File: src/rtl/mem_arb_pkg.sv
// Shared types and constants for the instruction/data memory arbiter.
// Response owner encoding and default bus widths.
package mem_arb_pkg;

    localparam int unsigned DEF_ADDR_W = 32;
    localparam int unsigned DEF_DATA_W = 32;

    // Wide enough for any data width up to 1024 bits; users slice the low bits.
    localparam logic [127:0] BE_ALL = '1;

    typedef enum logic [1:0] {
        OWN_NONE,
        OWN_IF,
        OWN_DRD,
        OWN_DWR
    } owner_t;

endpackage

File: src/rtl/mem_arb_streak.sv
// Saturating count of consecutive data grants taken while a fetch was waiting.
// Raises force_if once the pending fetch must be let through.
module mem_arb_streak
    import mem_arb_pkg::*;
#(
    parameter int unsigned MAX_DATA_STREAK = 4
) (
    input  logic clk,
    input  logic rst,
    input  logic if_req,
    input  logic grant_d,
    input  logic grant_if,
    output logic force_if
);

    localparam logic [3:0] LIMIT = 4'(MAX_DATA_STREAK);

    logic [3:0] streak;

    always_ff @(posedge clk or posedge rst) begin
        if (rst) begin
            streak <= '0;
        end else if (grant_if || !if_req) begin
            streak <= '0;
        end else if (grant_d && (streak != LIMIT)) begin
            streak <= streak + 4'd1;
        end
    end

    assign force_if = if_req && (streak == LIMIT);

endmodule

File: src/rtl/mem_arbiter.sv
// Arbitrates one single-port synchronous memory between instruction fetch and
// load/store, routing each 1-cycle read response back to its requester.
module mem_arbiter
    import mem_arb_pkg::*;
#(
    parameter int unsigned ADDR_W          = DEF_ADDR_W,
    parameter int unsigned DATA_W          = DEF_DATA_W,
    parameter int unsigned MAX_DATA_STREAK = 4
) (
    input  logic                  clk,
    input  logic                  rst,
    input  logic                  if_req,
    input  logic [ADDR_W-1:0]     if_addr,
    input  logic                  if_flush,
    output logic                  if_ready,
    output logic                  if_valid,
    output logic [DATA_W-1:0]     if_rdata,
    input  logic                  d_req,
    input  logic                  d_we,
    input  logic [ADDR_W-1:0]     d_addr,
    input  logic [DATA_W-1:0]     d_wdata,
    input  logic [DATA_W/8-1:0]   d_be,
    output logic                  d_ready,
    output logic                  d_valid,
    output logic [DATA_W-1:0]     d_rdata,
    output logic                  mem_en,
    output logic                  mem_we,
    output logic [DATA_W/8-1:0]   mem_be,
    output logic [ADDR_W-1:0]     mem_addr,
    output logic [DATA_W-1:0]     mem_wdata,
    input  logic [DATA_W-1:0]     mem_rdata
);

    localparam int unsigned BE_W = DATA_W / 8;

    logic   force_if;
    logic   grant_d;
    logic   grant_if;
    owner_t owner_q;
    owner_t owner_d;

    always_comb begin
        grant_d  = d_req && !force_if;
        grant_if = if_req && !grant_d;
    end

    assign if_ready = grant_if;
    assign d_ready  = grant_d;
    assign mem_en   = grant_if || grant_d;

    always_comb begin
        mem_we    = 1'b0;
        mem_be    = '0;
        mem_addr  = '0;
        mem_wdata = '0;
        if (grant_d) begin
            mem_we    = d_we;
            mem_be    = d_be;
            mem_addr  = d_addr;
            mem_wdata = d_wdata;
        end else if (grant_if) begin
            mem_be    = BE_ALL[BE_W-1:0];
            mem_addr  = if_addr;
        end
    end

    mem_arb_streak #(
        .MAX_DATA_STREAK (MAX_DATA_STREAK)
    ) u_streak (
        .clk      (clk),
        .rst      (rst),
        .if_req   (if_req),
        .grant_d  (grant_d),
        .grant_if (grant_if),
        .force_if (force_if)
    );

    always_ff @(posedge clk or posedge rst) begin
        if (rst) begin
            owner_q <= OWN_NONE;
        end else begin
            owner_q <= owner_d;
        end
    end

    always_comb begin
        owner_d = OWN_NONE;
        if (grant_d) begin
            owner_d = d_we ? OWN_DWR : OWN_DRD;
        end else if (grant_if) begin
            owner_d = OWN_IF;
        end
    end

    // A flushed fetch still returns its data word, only the valid is suppressed.
    always_comb begin
        if_valid = 1'b0;
        if_rdata = '0;
        d_valid  = 1'b0;
        d_rdata  = '0;
        unique case (owner_q)
            OWN_IF: begin
                if_valid = !if_flush;
                if_rdata = mem_rdata;
            end
            OWN_DRD: begin
                d_valid = 1'b1;
                d_rdata = mem_rdata;
            end
            OWN_DWR: begin
                d_valid = 1'b1;
            end
            default: ;
        endcase
    end

endmodule

File: config.mk
export PLATFORM = asap7
export DESIGN_NAME = mem_arbiter
export DESIGN_NICKNAME = d
export VERILOG_FILES = /design/src/rtl/mem_arb_pkg.sv /design/src/rtl/mem_arb_streak.sv /design/src/rtl/mem_arbiter.sv
export SDC_FILE = /design/constraint.sdc
export NUM_CORES = 1
export LEC_CHECK = 0
export BUFFER_PORTS_ARGS = -buffer_cell BUFx2_ASAP7_75t_R
export CAP_MARGIN = 10
export CORE_ASPECT_RATIO = 1.4
export CORE_UTILIZATION = 30
export CORNER = BC
export DETAILED_ROUTE_END_ITERATION = 6
export MAX_ROUTING_LAYER = M5
export PLACE_DENSITY = 0.78
export SLEW_MARGIN = 5
export SYNTH_ARGS = -nofsm -noshare
export SYNTH_HDL_FRONTEND = slang
export SYNTH_SLANG_ARGS = --single-unit
File: constraint.sdc
# times in ps, capacitances in fF
create_clock -name clk -period 240 [get_ports clk]
set_input_delay 12 -clock clk [delete_from_list [all_inputs] [get_ports clk]]
set_output_delay 12 -clock clk [all_outputs]
set_load 5 [all_outputs]
After elaboration in Yosys (flattened, before gate mapping)
Cells that the tools add are included.
{"block": "word_totals", "regBits": 6, "in_bits": 138, "out_inout_bits": 138, "word_cells": 35}
{"block": "op_classes", "n_addsub": 1, "eq_ne": 5, "n_mux": 15, "n_reduce_logical": 12}
{"operator": "32-bit two-way mux", "n": 5}
{"operator": "4-bit two-way mux", "n": 4}
{"operator": "1-bit two-way mux", "n": 5}
{"operator": "4-bit by 1-bit adder with 4-bit output (second input constant)", "n": 1}
{"operator": "2-bit == test (second input constant)", "n": 2}
{"operator": "4-bit by 3-bit == test with 1-bit output (second input constant)", "n": 1}
{"operator": "1-bit logical AND", "n": 4}
{"operator": "1-bit zero test", "n": 4}
{"operator": "4-bit by 3-bit != test with 1-bit output (second input constant)", "n": 1}
{"operator": "2-bit by 1-bit == test with 1-bit output (second input constant)", "n": 1}
{"operator": "1-bit logical OR", "n": 2}
{"operator": "2-bit two-way mux", "n": 1}
{"operator": "2-bit nonzero test", "n": 1}
{"operator": "2-bit OR reduction", "n": 1}

Depth between registers and ports, before layout
Gate-level depths: netlist of run 1.
{"block": "depth", "ltp_word": 8, "ltp_mapped": 5, "ltp_nobuf": 3}

Modules after synthesis
From an unflattened synthesis of run 1, not the netlist that was laid out.
{"block": "hier_totals", "cells_unflattened": 241, "hier_area_um2": 24.436}
{"module": "mem_arbiter", "instances": 1, "cells_each": 212, "area_each_um2": 20.383, "seq_area_each_um2": 0.758}
{"module": "mem_arb_streak", "instances": 1, "cells_each": 29, "area_each_um2": 4.053, "seq_area_each_um2": 1.516}

Least setup slack after synthesis of run 1
Ideal clock, no wire load.
{"block": "synth_path", "path_kind": "register to output", "start": "register u_streak.streak[0]", "end": "output mem_addr[28]", "t_arrival_ps": 154.9, "t_required_ps": 228.0, "path_slack_ps": 73.1, "stages_incl_launch_ff": 6, "path_cell_list": "DFFASRHQNx1 -> AND2x4 -> AO31x2 -> BUFx6f -> BUFx6f -> AO32x1"}
{"block": "synth_between", "elab_chain_cells": 8}
{"item": "start, declared", "line_no": "mem_arb_streak.sv:18", "source": "logic [3:0] streak;"}
{"item": "start signal, assigned", "line_no": "mem_arb_streak.sv:26", "source": "streak <= streak + 4'd1;"}
{"item": "4-bit by 3-bit == test with 1-bit output (*)", "line_no": "mem_arb_streak.sv:30", "source": "assign force_if = if_req && (streak == LIMIT);"}
{"item": "1-bit logical AND (*)", "line_no": "mem_arb_streak.sv:30"}
{"item": "1-bit zero test (*)", "line_no": "mem_arbiter.sv:43", "source": "grant_d = d_req && !force_if;"}
{"item": "1-bit logical AND (*)", "line_no": "mem_arbiter.sv:43"}
{"item": "1-bit zero test", "line_no": "mem_arbiter.sv:44", "source": "grant_if = if_req && !grant_d;"}
{"item": "1-bit logical AND", "line_no": "mem_arbiter.sv:44"}
{"item": "32-bit two-way mux", "line_no": "mem_arbiter.sv:61", "source": "end else if (grant_if) begin"}
{"item": "32-bit two-way mux (*)", "line_no": "mem_arbiter.sv:56", "source": "if (grant_d) begin"}
{"item": "end, declared", "line_no": "mem_arbiter.sv:29", "source": "output logic [ADDR_W-1:0] mem_addr,"}
Every way passes the cells marked *; elsewhere a longest branch is shown, timed or not.

Final worst setup path of run 1
{"block": "layout_path", "start": "register u_streak.streak[0]", "end": "output mem_addr[21]"}
The elaborated chain is that of the path after synthesis.

==> results of run 1 <==
routing by layer:
layer | wire, um | vias to the layer above | GRT usage (%)
M3 | 441 | 376 | 18.7
M7 | 0 | - | -
M6 | 0 | 0 | -
M5 | 104 | 0 | 5.19
M1 | - | 1370 | -
M4 | 193 | 119 | 7.72
M2 | 339 | 1700 | 20.1
worst max-delay path, stage by stage (launching register included):
cell         delay [ps]
DFFASRHQNx1          55
AND2x4               25
AO31x2               41
AO32x1               35
BUFx2                20
per-stage QoR:
step                      utilization (%)  area, um^2  hold WS (ps)
final                                57.7        43.8         0.650
after global placement               57.4        43.5          20.9
after global routing                 57.7        43.8        0.0217
after CTS                            57.7        43.8         0.550
after floorplan                         -        23.6          9.62
after detailed placement             57.4        43.5          21.1
cells in the final DEF, fill, tap and decap left out, drive strengths merged:
master	netlist	layout
BUF	36	287
AND4	1	1
AND3	100	100
NAND3	1	1
AO31	1	1
DFFASRHQN	6	6
TIEHI	1	6
OR2	1	1
OAI21	1	1
OR3	1	1
AO32	32	32
AO22	5	5
AND2	35	35
XOR2	2	2
AND5	1	1
INV	7	7
worst max-delay path by stage:
stage,to,slack (ps),cells past startpoint
after global routing,mem_addr[27],13,5
final,mem_addr[21],19,4
after detailed placement,mem_addr[2],52,4
after floorplan,mem_addr[28],73,5
after CTS,mem_addr[21],22,4
after global placement,mem_addr[6],53,4
layout make-up:
type                            instances  area (um^2)  area share (%)
Timing Repair Buffer                  284         20.9            47.6
Clock buffer                            3        0.219           0.499
Sequential cell                         6         2.27            5.19
Inverter                                7        0.306           0.699
Multi-Input combinational cell        181         17.7            40.3
Tap cell                               76         2.22            5.06
Tie cell                                6        0.262           0.599
logic make-up after synthesis:
family | Yosys count | share of synthesized area, %
xor gates and xnor gates | 2 | 1.37
buffers and inverters | 43 | 14.4
AOI/OAI and AO/OA | 39 | 20.3
other | 1 | 0.187
and+or+nand+nor | 140 | 54.0
DFF | 6 | 9.74
sequential cells by signal, indices dropped and copies added (netlist names):
name / flops
u_streak.streak: 4
owner_q: 2
power by group:
group	internal, W	leakage [nW]	switching (W)
clock	0.0000166	0.130	0.0000127
sequential	0.0000263	0.645	0.00000152
combinational	0.000127	26.5	0.000158
==> impl_metrics.csv, run 1 <==
group,metric,value,unit
status,status,"completed",
min_path,holdPathEnd,"owner_q[0]",
setup_path,r2r_end,"u_streak.streak[2]",
setup_path,reg2regPathDepth,4,
sta,rsz0062_at_grt,"false",
die,core_area,75.9,um^2
power_and_ir_drop,power,0.000343,W
grt,grt_usage,13.6,%
setup_path,regToRegSetupSlack,57,ps
detailed_routing,drt_pass1_iterations,4,
setup_path,cp.required,228,ps
power_and_ir_drop,power_leakage,27.3,nW
place,dp_hpwl,912,um
clock_network,htree_num_levels,1,
die,start_util,30.8,%
detailed_routing,viasPerCell,6.33,
synth,yosysMostFrequentCell,"AND3x1",
sta,fin_ws,19.2,ps
finish,fin_cells,563,
synth,synth_top_area_share,37.5,%
setup_path,critPathLaunchType,"flip-flop",
sta,relSlewSlack,73.5,%
detailed_routing,via_count,3565,
clock_network,cts.hold.buffers_added,1,
clock_network,cts_buffers,3,
synth,synth.cell_area,23.4,um^2
sta,finalSetupViolations,0,
place,dp.cells,559,
sta,post-route-period-util,92.0,%
place,gp_congestion,0.701,
sta,slew_viol_final,0,
sta,final.min_clock_period,221,ps
setup_path,path_class,"reg2out",
place,dp_slack,51.6,ps
setup_path,worstSetupStartpoint,"u_streak.streak[0]",
setup_path,crit_fanout,39,
flow_run,max_cap_violations,0,
clock_network,cts_tree,"built",
grt,grt_max_degree,76,
synth,yosys_warnings,1,
sta,timing.fmax,4530,MHz
synth,synth.distinct_cells,18,
place,io_buffer_count,275,
min_path,hold_depth,2,
finish,final.fill_count,463,
die,num_rows,38,
clock_network,cts_resized,0,
clock_network,ctsRootBufferMaster,"BUFx2",
sta,worstMarginPinSlew,84.9,ps
sta,fin_tns_setup,0,ps
min_path,holdCritStartpoint,"d_we",
synth,syn_area_per_cell,0.101,um^2
setup_path,r2r-start,"u_streak.streak[0]",
die,dieHeight,12.4,um
detailed_routing,antenna_left,0,
synth,synth.area.top_cells,"AND3x1 37%, AO32x1 16%, AND2x2 12%",
clock_network,path_clk_slew,9,ps
detailed_routing,post_drt_wl_per_cell,1.92,um
clock_network,cts_setup_buffers,0,
detailed_routing,wl,1.08,mm
sta,clock_skew,0.927,ps
synth,ys_ff_latch,6,
setup_path,cp.arrival,209,ps
finish,drive_gt1_share,67.1,%
finish,layout.nets,627,
clock_network,clkSinkCount,6,
grt,grt_pass1_wl,1.60,mm
synth,yosysSeqAreaShare,9.74,%
min_path,worstHoldPathType,"in2reg",
finish,antenna_cells,0,
grt,grt_overflow_total,0,
die,ios,276,
finish,syn2layout_area_growth,87.6,%
synth,netlist_top_cells_count,"100 x AND3x1, 33 x AND2x2, 32 x AO32x1",
die,dieArea,118,um^2
die,die_x,9.46,um
setup_path,cp-end-kind,"output pin",
power_and_ir_drop,vdd_drop_max,1.63,mV
synth,synthFlopType,"DFFASRHQNx1",
clock_network,cts_buffer_depth,2,
detailed_routing,drc,0,
sta,hold_violations,0,
grt,grt_pass1_vias,3531,
synth,yosys.area.top_type,"AND3x1",
power_and_ir_drop,power_density,7820,nW/um^2
synth,syn-instance-count,231,
synth,ys_async_sr_fraction,100,%
detailed_routing,drtIter0Drc,72,
clock_network,insertion_delay,26,ps
Power figures use the tool's default switching activity.
==> run 2: changes to the inputs <==
Settings changed: RECOVER_POWER set to 100.
==> run 2 against run 1 <==
Clock-buffer cell count is the same. Via count shrank 0.67%. Critical path depth is the same. Worst hold slack is essentially flat. Sequential share of layout area is essentially flat. Sequential power is essentially flat. Final cell count is the same. Non-clock buffer count is the same. Clock skew is essentially flat. Clock power is essentially flat. Critical endpoint unchanged.
==> impl_metrics.csv, run 2 (synthesis results as in run 1) <==
group,metric,value,unit
sta,slew_viol_final,0,
grt,grt_pass1_vias,3531,
die,ios,276,
finish,seq_area,2.27,um^2
sta,rsz0062_at_grt,"false",
detailed_routing,antenna_left,0,
min_path,holdPathEnd,"owner_q[0]",
setup_path,reg2regPathDepth,4,
setup_path,cp-end-kind,"output pin",
finish,final_common_cell,"BUFx2",
detailed_routing,drtIter0Drc,69,
finish,drive_gt1_share,67.1,%
min_path,worstHoldPathType,"in2reg",
power_and_ir_drop,power_leakage,27.0,nW
place,gp_congestion,0.701,
place,io_buffer_count,275,
setup_path,cp.required,228,ps
setup_path,crit_fanout,39,
sta,worstMarginPinSlew,98.3,ps
detailed_routing,post_drt_wl_per_cell,1.91,um
power_and_ir_drop,vdd_drop_max,1.63,mV
sta,relSlewSlack,69.3,%
detailed_routing,m3WireLength,441,um
clock_network,cts_buffers,3,
setup_path,critPathLaunchType,"flip-flop",
grt,grt_max_degree,76,
min_path,hold_depth,2,
finish,syn2layout_area_growth,87.1,%
sta,hold_violations,0,
sta,fin_tns_setup,0,ps
clock_network,cts_buffer_depth,2,
finish,final.fill_count,463,
die,dieArea,118,um^2
finish,biggestRegsByFlops,"u_streak.streak: 4 flops, owner_q: 2 flops",
clock_network,clkSinkCount,6,
sta,post-route-period-util,92.8,%
finish,final_cell_mix,"283 x BUFx2, 100 x AND3x1, 34 x AND2x2, 32 x AO32x1, 7 x INVx1",
setup_path,regToRegSetupSlack,55,ps
sta,finalSetupViolations,0,
setup_path,cp.arrival,211,ps
finish,largest_reg_flops,4,
grt,grt_usage,13.6,%
detailed_routing,drc,0,
die,num_rows,38,
finish,multi_input_area,17.6,um^2
finish,antenna_cells,0,
clock_network,cts_tree,"built",
grt,grt_pass1_wl,1.60,mm
power_and_ir_drop,power,0.000342,W
clock_network,ctsRootBufferMaster,"BUFx2",
detailed_routing,drt_pass1_iterations,4,
power_and_ir_drop,power_density,7820,nW/um^2
sta,final.min_clock_period,223,ps
min_path,holdCritStartpoint,"d_we",
detailed_routing,viasPerCell,6.29,
setup_path,r2r-start,"u_streak.streak[0]",
detailed_routing,via_count,3541,
die,core_area,75.9,um^2
die,dieHeight,12.4,um
sta,timing.fmax,4490,MHz
setup_path,r2r_end,"u_streak.streak[2]",
detailed_routing,wl,1.08,mm
flow_run,max_cap_violations,0,
status,status,"completed",
finish,regMostFlops,"u_streak.streak",
place,dp_hpwl,912,um
setup_path,path_class,"reg2out",
finish,layout.nets,627,
clock_network,insertion_delay,26,ps
detailed_routing,dr_wl_m4,194,um
die,start_util,30.8,%
die,die_x,9.46,um
detailed_routing,m2Wirelength,337,um
clock_network,htree_num_levels,1,
grt,grt_overflow_total,0,
clock_network,path_clk_slew,9,ps
sta,clock_skew,0.937,ps
## run 2: critical path, cell delays in order, from the launching register on
cell and delay (ps):
DFFASRHQNx1 53, AND2x2 28, AO31x2 42, AO32x1 35, BUFx2 20
## run 2: final cells by class
type                    instances  share of cell area (%)
inverters                       7                   0.700
well taps                      76                    5.07
clock buffers                   3                   0.500
tie cells                       6                   0.600
repair buffers                284                    47.6
multi-input cells             181                    40.3
flip-flops and latches          6                    5.20
## run 2: how the worst max path moves through the flow
stage	startpoint	to	slack (ps)	cells past startpoint
floorplan	u_streak.streak[0]	mem_addr[28]	73	5
global placement	u_streak.streak[0]	mem_addr[6]	53	4
detailed placement	u_streak.streak[0]	mem_addr[2]	52	4
CTS	u_streak.streak[0]	mem_addr[21]	22	4
global route	u_streak.streak[0]	mem_addr[27]	10	5
finish	u_streak.streak[0]	mem_addr[21]	17	4
## run 2: power by group
group          internal (W)  total [W]  switching [W]
combinational      0.000127   0.000285       0.000158
sequential        0.0000263  0.0000278     0.00000142
clock             0.0000166  0.0000292      0.0000127
total              0.000169   0.000342       0.000172
## run 2: what timing repair did
item / in CTS / in global routing
hold buffers: 1 / 0
resized for setup: 0 / 0
hold endpoints to repair: 6 / 0
setup buffers: 0 / 0
## run 2: stage by stage
| stage | instances | utilization (%) | instance area [um^2] | hold slack [ps] | worst slack, ps |
|---|---|---|---|---|---|
| floorplan | 236 | - | 23.6 | 9.62 | 73.1 |
| global placement | 559 | 57.4 | 43.5 | 20.9 | 52.5 |
| detailed placement | 559 | 57.4 | 43.5 | 21.1 | 51.6 |
| CTS | 563 | 57.7 | 43.8 | 0.550 | 21.7 |
| global route | 563 | 57.6 | 43.7 | 0.0217 | 10.1 |
| finish | 563 | 57.6 | 43.7 | 0.657 | 17.2 |
## run 2: layer usage
| metal | global-route usage, % | share of wire, % | vias up |
|---|---|---|---|
| M1 | - | - | 1370 |
| M2 | 20.1 | 31 | 1674 |
| M3 | 18.7 | 41 | 378 |
| M4 | 7.72 | 18 | 119 |
| M5 | 5.19 | 9.7 | 0 |
| M6 | - | 0 | 0 |
| M7 | - | 0 | - |
==> run 3: changes to the inputs <==
Settings changed: CORE_UTILIZATION 30 to 28, PLACE_DENSITY 0.78 to 0.74.
==> run 3 against run 2 <==
Fmax shrank 1.9%. First-iteration DRC count increased by 80%. Design area up 0.53%. Wire length down 0.46%. Clock skew up 0.33 ps. Critical path depth unchanged. Worst hold slack improved by 2.7 ps. Power is 0.62% higher. Final cell count grew 0.71%. Largest power group unchanged. Highest routed layer unchanged.
==> impl_metrics.csv, run 3 (synthesis results as in run 1) <==
group,metric,value,unit
die,core_area,80.7,um^2
finish,biggestRegsByFlops,"u_streak.streak: 4 flops, owner_q: 2 flops",
detailed_routing,drt_pass1_iterations,3,
grt,grt_max_degree,76,
clock_network,cts_buffer_depth,2,
detailed_routing,drc,0,
min_path,worstHoldPathType,"in2async",
sta,final.min_clock_period,227,ps
die,die_x,9.72,um
setup_path,path_class,"reg2out",
sta,post-route-period-util,94.6,%
detailed_routing,viasPerCell,6.33,
sta,hold_violations,0,
die,dieArea,124,um^2
finish,final_cell_mix,"283 x BUFx2, 100 x AND3x1, 34 x AND2x2, 32 x AO32x1, 7 x INVx1",
power_and_ir_drop,power,0.000344,W
finish,layout.nets,629,
clock_network,cts_tree,"built",
setup_path,r2r-start,"u_streak.streak[0]",
sta,timing.fmax,4400,MHz
place,dp_hpwl,899,um
setup_path,cp-end-kind,"output pin",
clock_network,htree_num_levels,1,
clock_network,ctsRootBufferMaster,"BUFx2",
sta,fin_tns_setup,0,ps
die,start_util,28.9,%
sta,relSlewSlack,44.3,%
clock_network,cts_buffers,3,
place,gp_congestion,0.642,
status,status,"completed",
finish,final.fill_count,448,
finish,antenna_cells,0,
die,ios,276,
sta,slew_viol_final,0,
detailed_routing,post_drt_wl_per_cell,1.89,um
grt,grt_pass1_vias,3469,
detailed_routing,via_count,3591,
grt,grt_pass1_wl,1.64,mm
die,dieHeight,12.8,um
flow_run,max_cap_violations,0,
finish,drive_gt1_share,67.3,%
finish,design_area,43.9,um^2
detailed_routing,dr_wl_m4,150,um
detailed_routing,m2Wirelength,377,um
sta,rsz0062_at_grt,"false",
clock_network,cts_setup_buffers,0,
sta,fin_ws,12.9,ps
setup_path,critPathLaunchType,"flip-flop",
setup_path,cp.arrival,215,ps
detailed_routing,antenna_left,0,
finish,finalCoreUtilization,54.4,%
finish,regMostFlops,"u_streak.streak",
clock_network,cts.hold.buffers_added,2,
grt,grt_usage,12.8,%
sta,finalSetupViolations,0,
grt,grt_overflow_total,0,
finish,syn2layout_area_growth,88.1,%
sta,worstMarginPinSlew,178,ps
clock_network,cts_resized,0,
setup_path,regToRegSetupSlack,74,ps
power_and_ir_drop,vdd_drop_max,1.53,mV
setup_path,crit_fanout,39,
setup_path,cp.required,228,ps
finish,final_common_cell,"BUFx2",
detailed_routing,wl,1.07,mm
clock_network,clkSinkCount,6,
detailed_routing,drtIter0Drc,124,
place,placed_area,43.8,um^2
power_and_ir_drop,power_density,7830,nW/um^2
clock_network,insertion_delay,27,ps
detailed_routing,m3WireLength,433,um
setup_path,r2r_end,"owner_q[0]",
setup_path,reg2regPathDepth,3,
sta,clock_skew,1.27,ps
power_and_ir_drop,power_leakage,27.4,nW
finish,largest_reg_flops,4,
place,dp_slack,49.1,ps
clock_network,path_clk_slew,10,ps
die,num_rows,39,
place,io_buffer_count,275,
run 3: changes by cell type in the layout (fill, tap and decap cells not counted), sizes merged:
cell	before	now
BUF	287	289
run 3: worst max-delay path by stage:
stage / start / endpoint / slack, ps / cells after the start
after floorplan: u_streak.streak[0] / mem_addr[28] / 73 / 5
after global placement: u_streak.streak[0] / mem_addr[2] / 51 / 4
after detailed placement: u_streak.streak[0] / mem_addr[2] / 49 / 4
after CTS: u_streak.streak[0] / mem_addr[2] / 19 / 4
after global routing: u_streak.streak[0] / mem_addr[1] / 9 / 4
final: u_streak.streak[0] / mem_addr[2] / 13 / 4
run 3: stage by stage:
stage | hold WS, ps | instances
global placement | 20.9 | 562
CTS | 3.83 | 567
detailed placement | 21.0 | 562
finish | 3.33 | 567
floorplan | 9.62 | 236
global route | 4.52 | 567
run 3: where the power goes:
group	switching (W)	total, W	leakage [nW]	internal, W
Sequential	0.00000140	0.0000277	0.645	0.0000263
Clock	0.0000138	0.0000304	0.130	0.0000166
Combinational	0.000158	0.000286	26.6	0.000128
Total	0.000173	0.000344	27.4	0.000171
run 3: per-layer routing:
metal	global-route usage [%]	part of all wire, %	up-vias
M7	-	0	-
M6	-	0	0
M5	5.40	10	0
M4	5.51	14	121
M3	17.1	40	399
M2	20.7	35	1697
M1	-	-	1374
run 3: layout make-up:
class                      count  area (um^2)  area share [%]
clock buffer                   3        0.219           0.498
inverter                       7        0.306           0.697
multi-input combinational    181         17.6            40.1
sequential                     6         2.27            5.18
tap                           78         2.27            5.18
tie                            6        0.262           0.597
timing repair buffer         286         21.0            47.8
run 3: critical path, stage by stage, from the launching register on:
cell and delay, ps:
DFFASRHQNx1 54, AND2x2 28, AO31x2 40, AO32x1 36, BUFx2 20
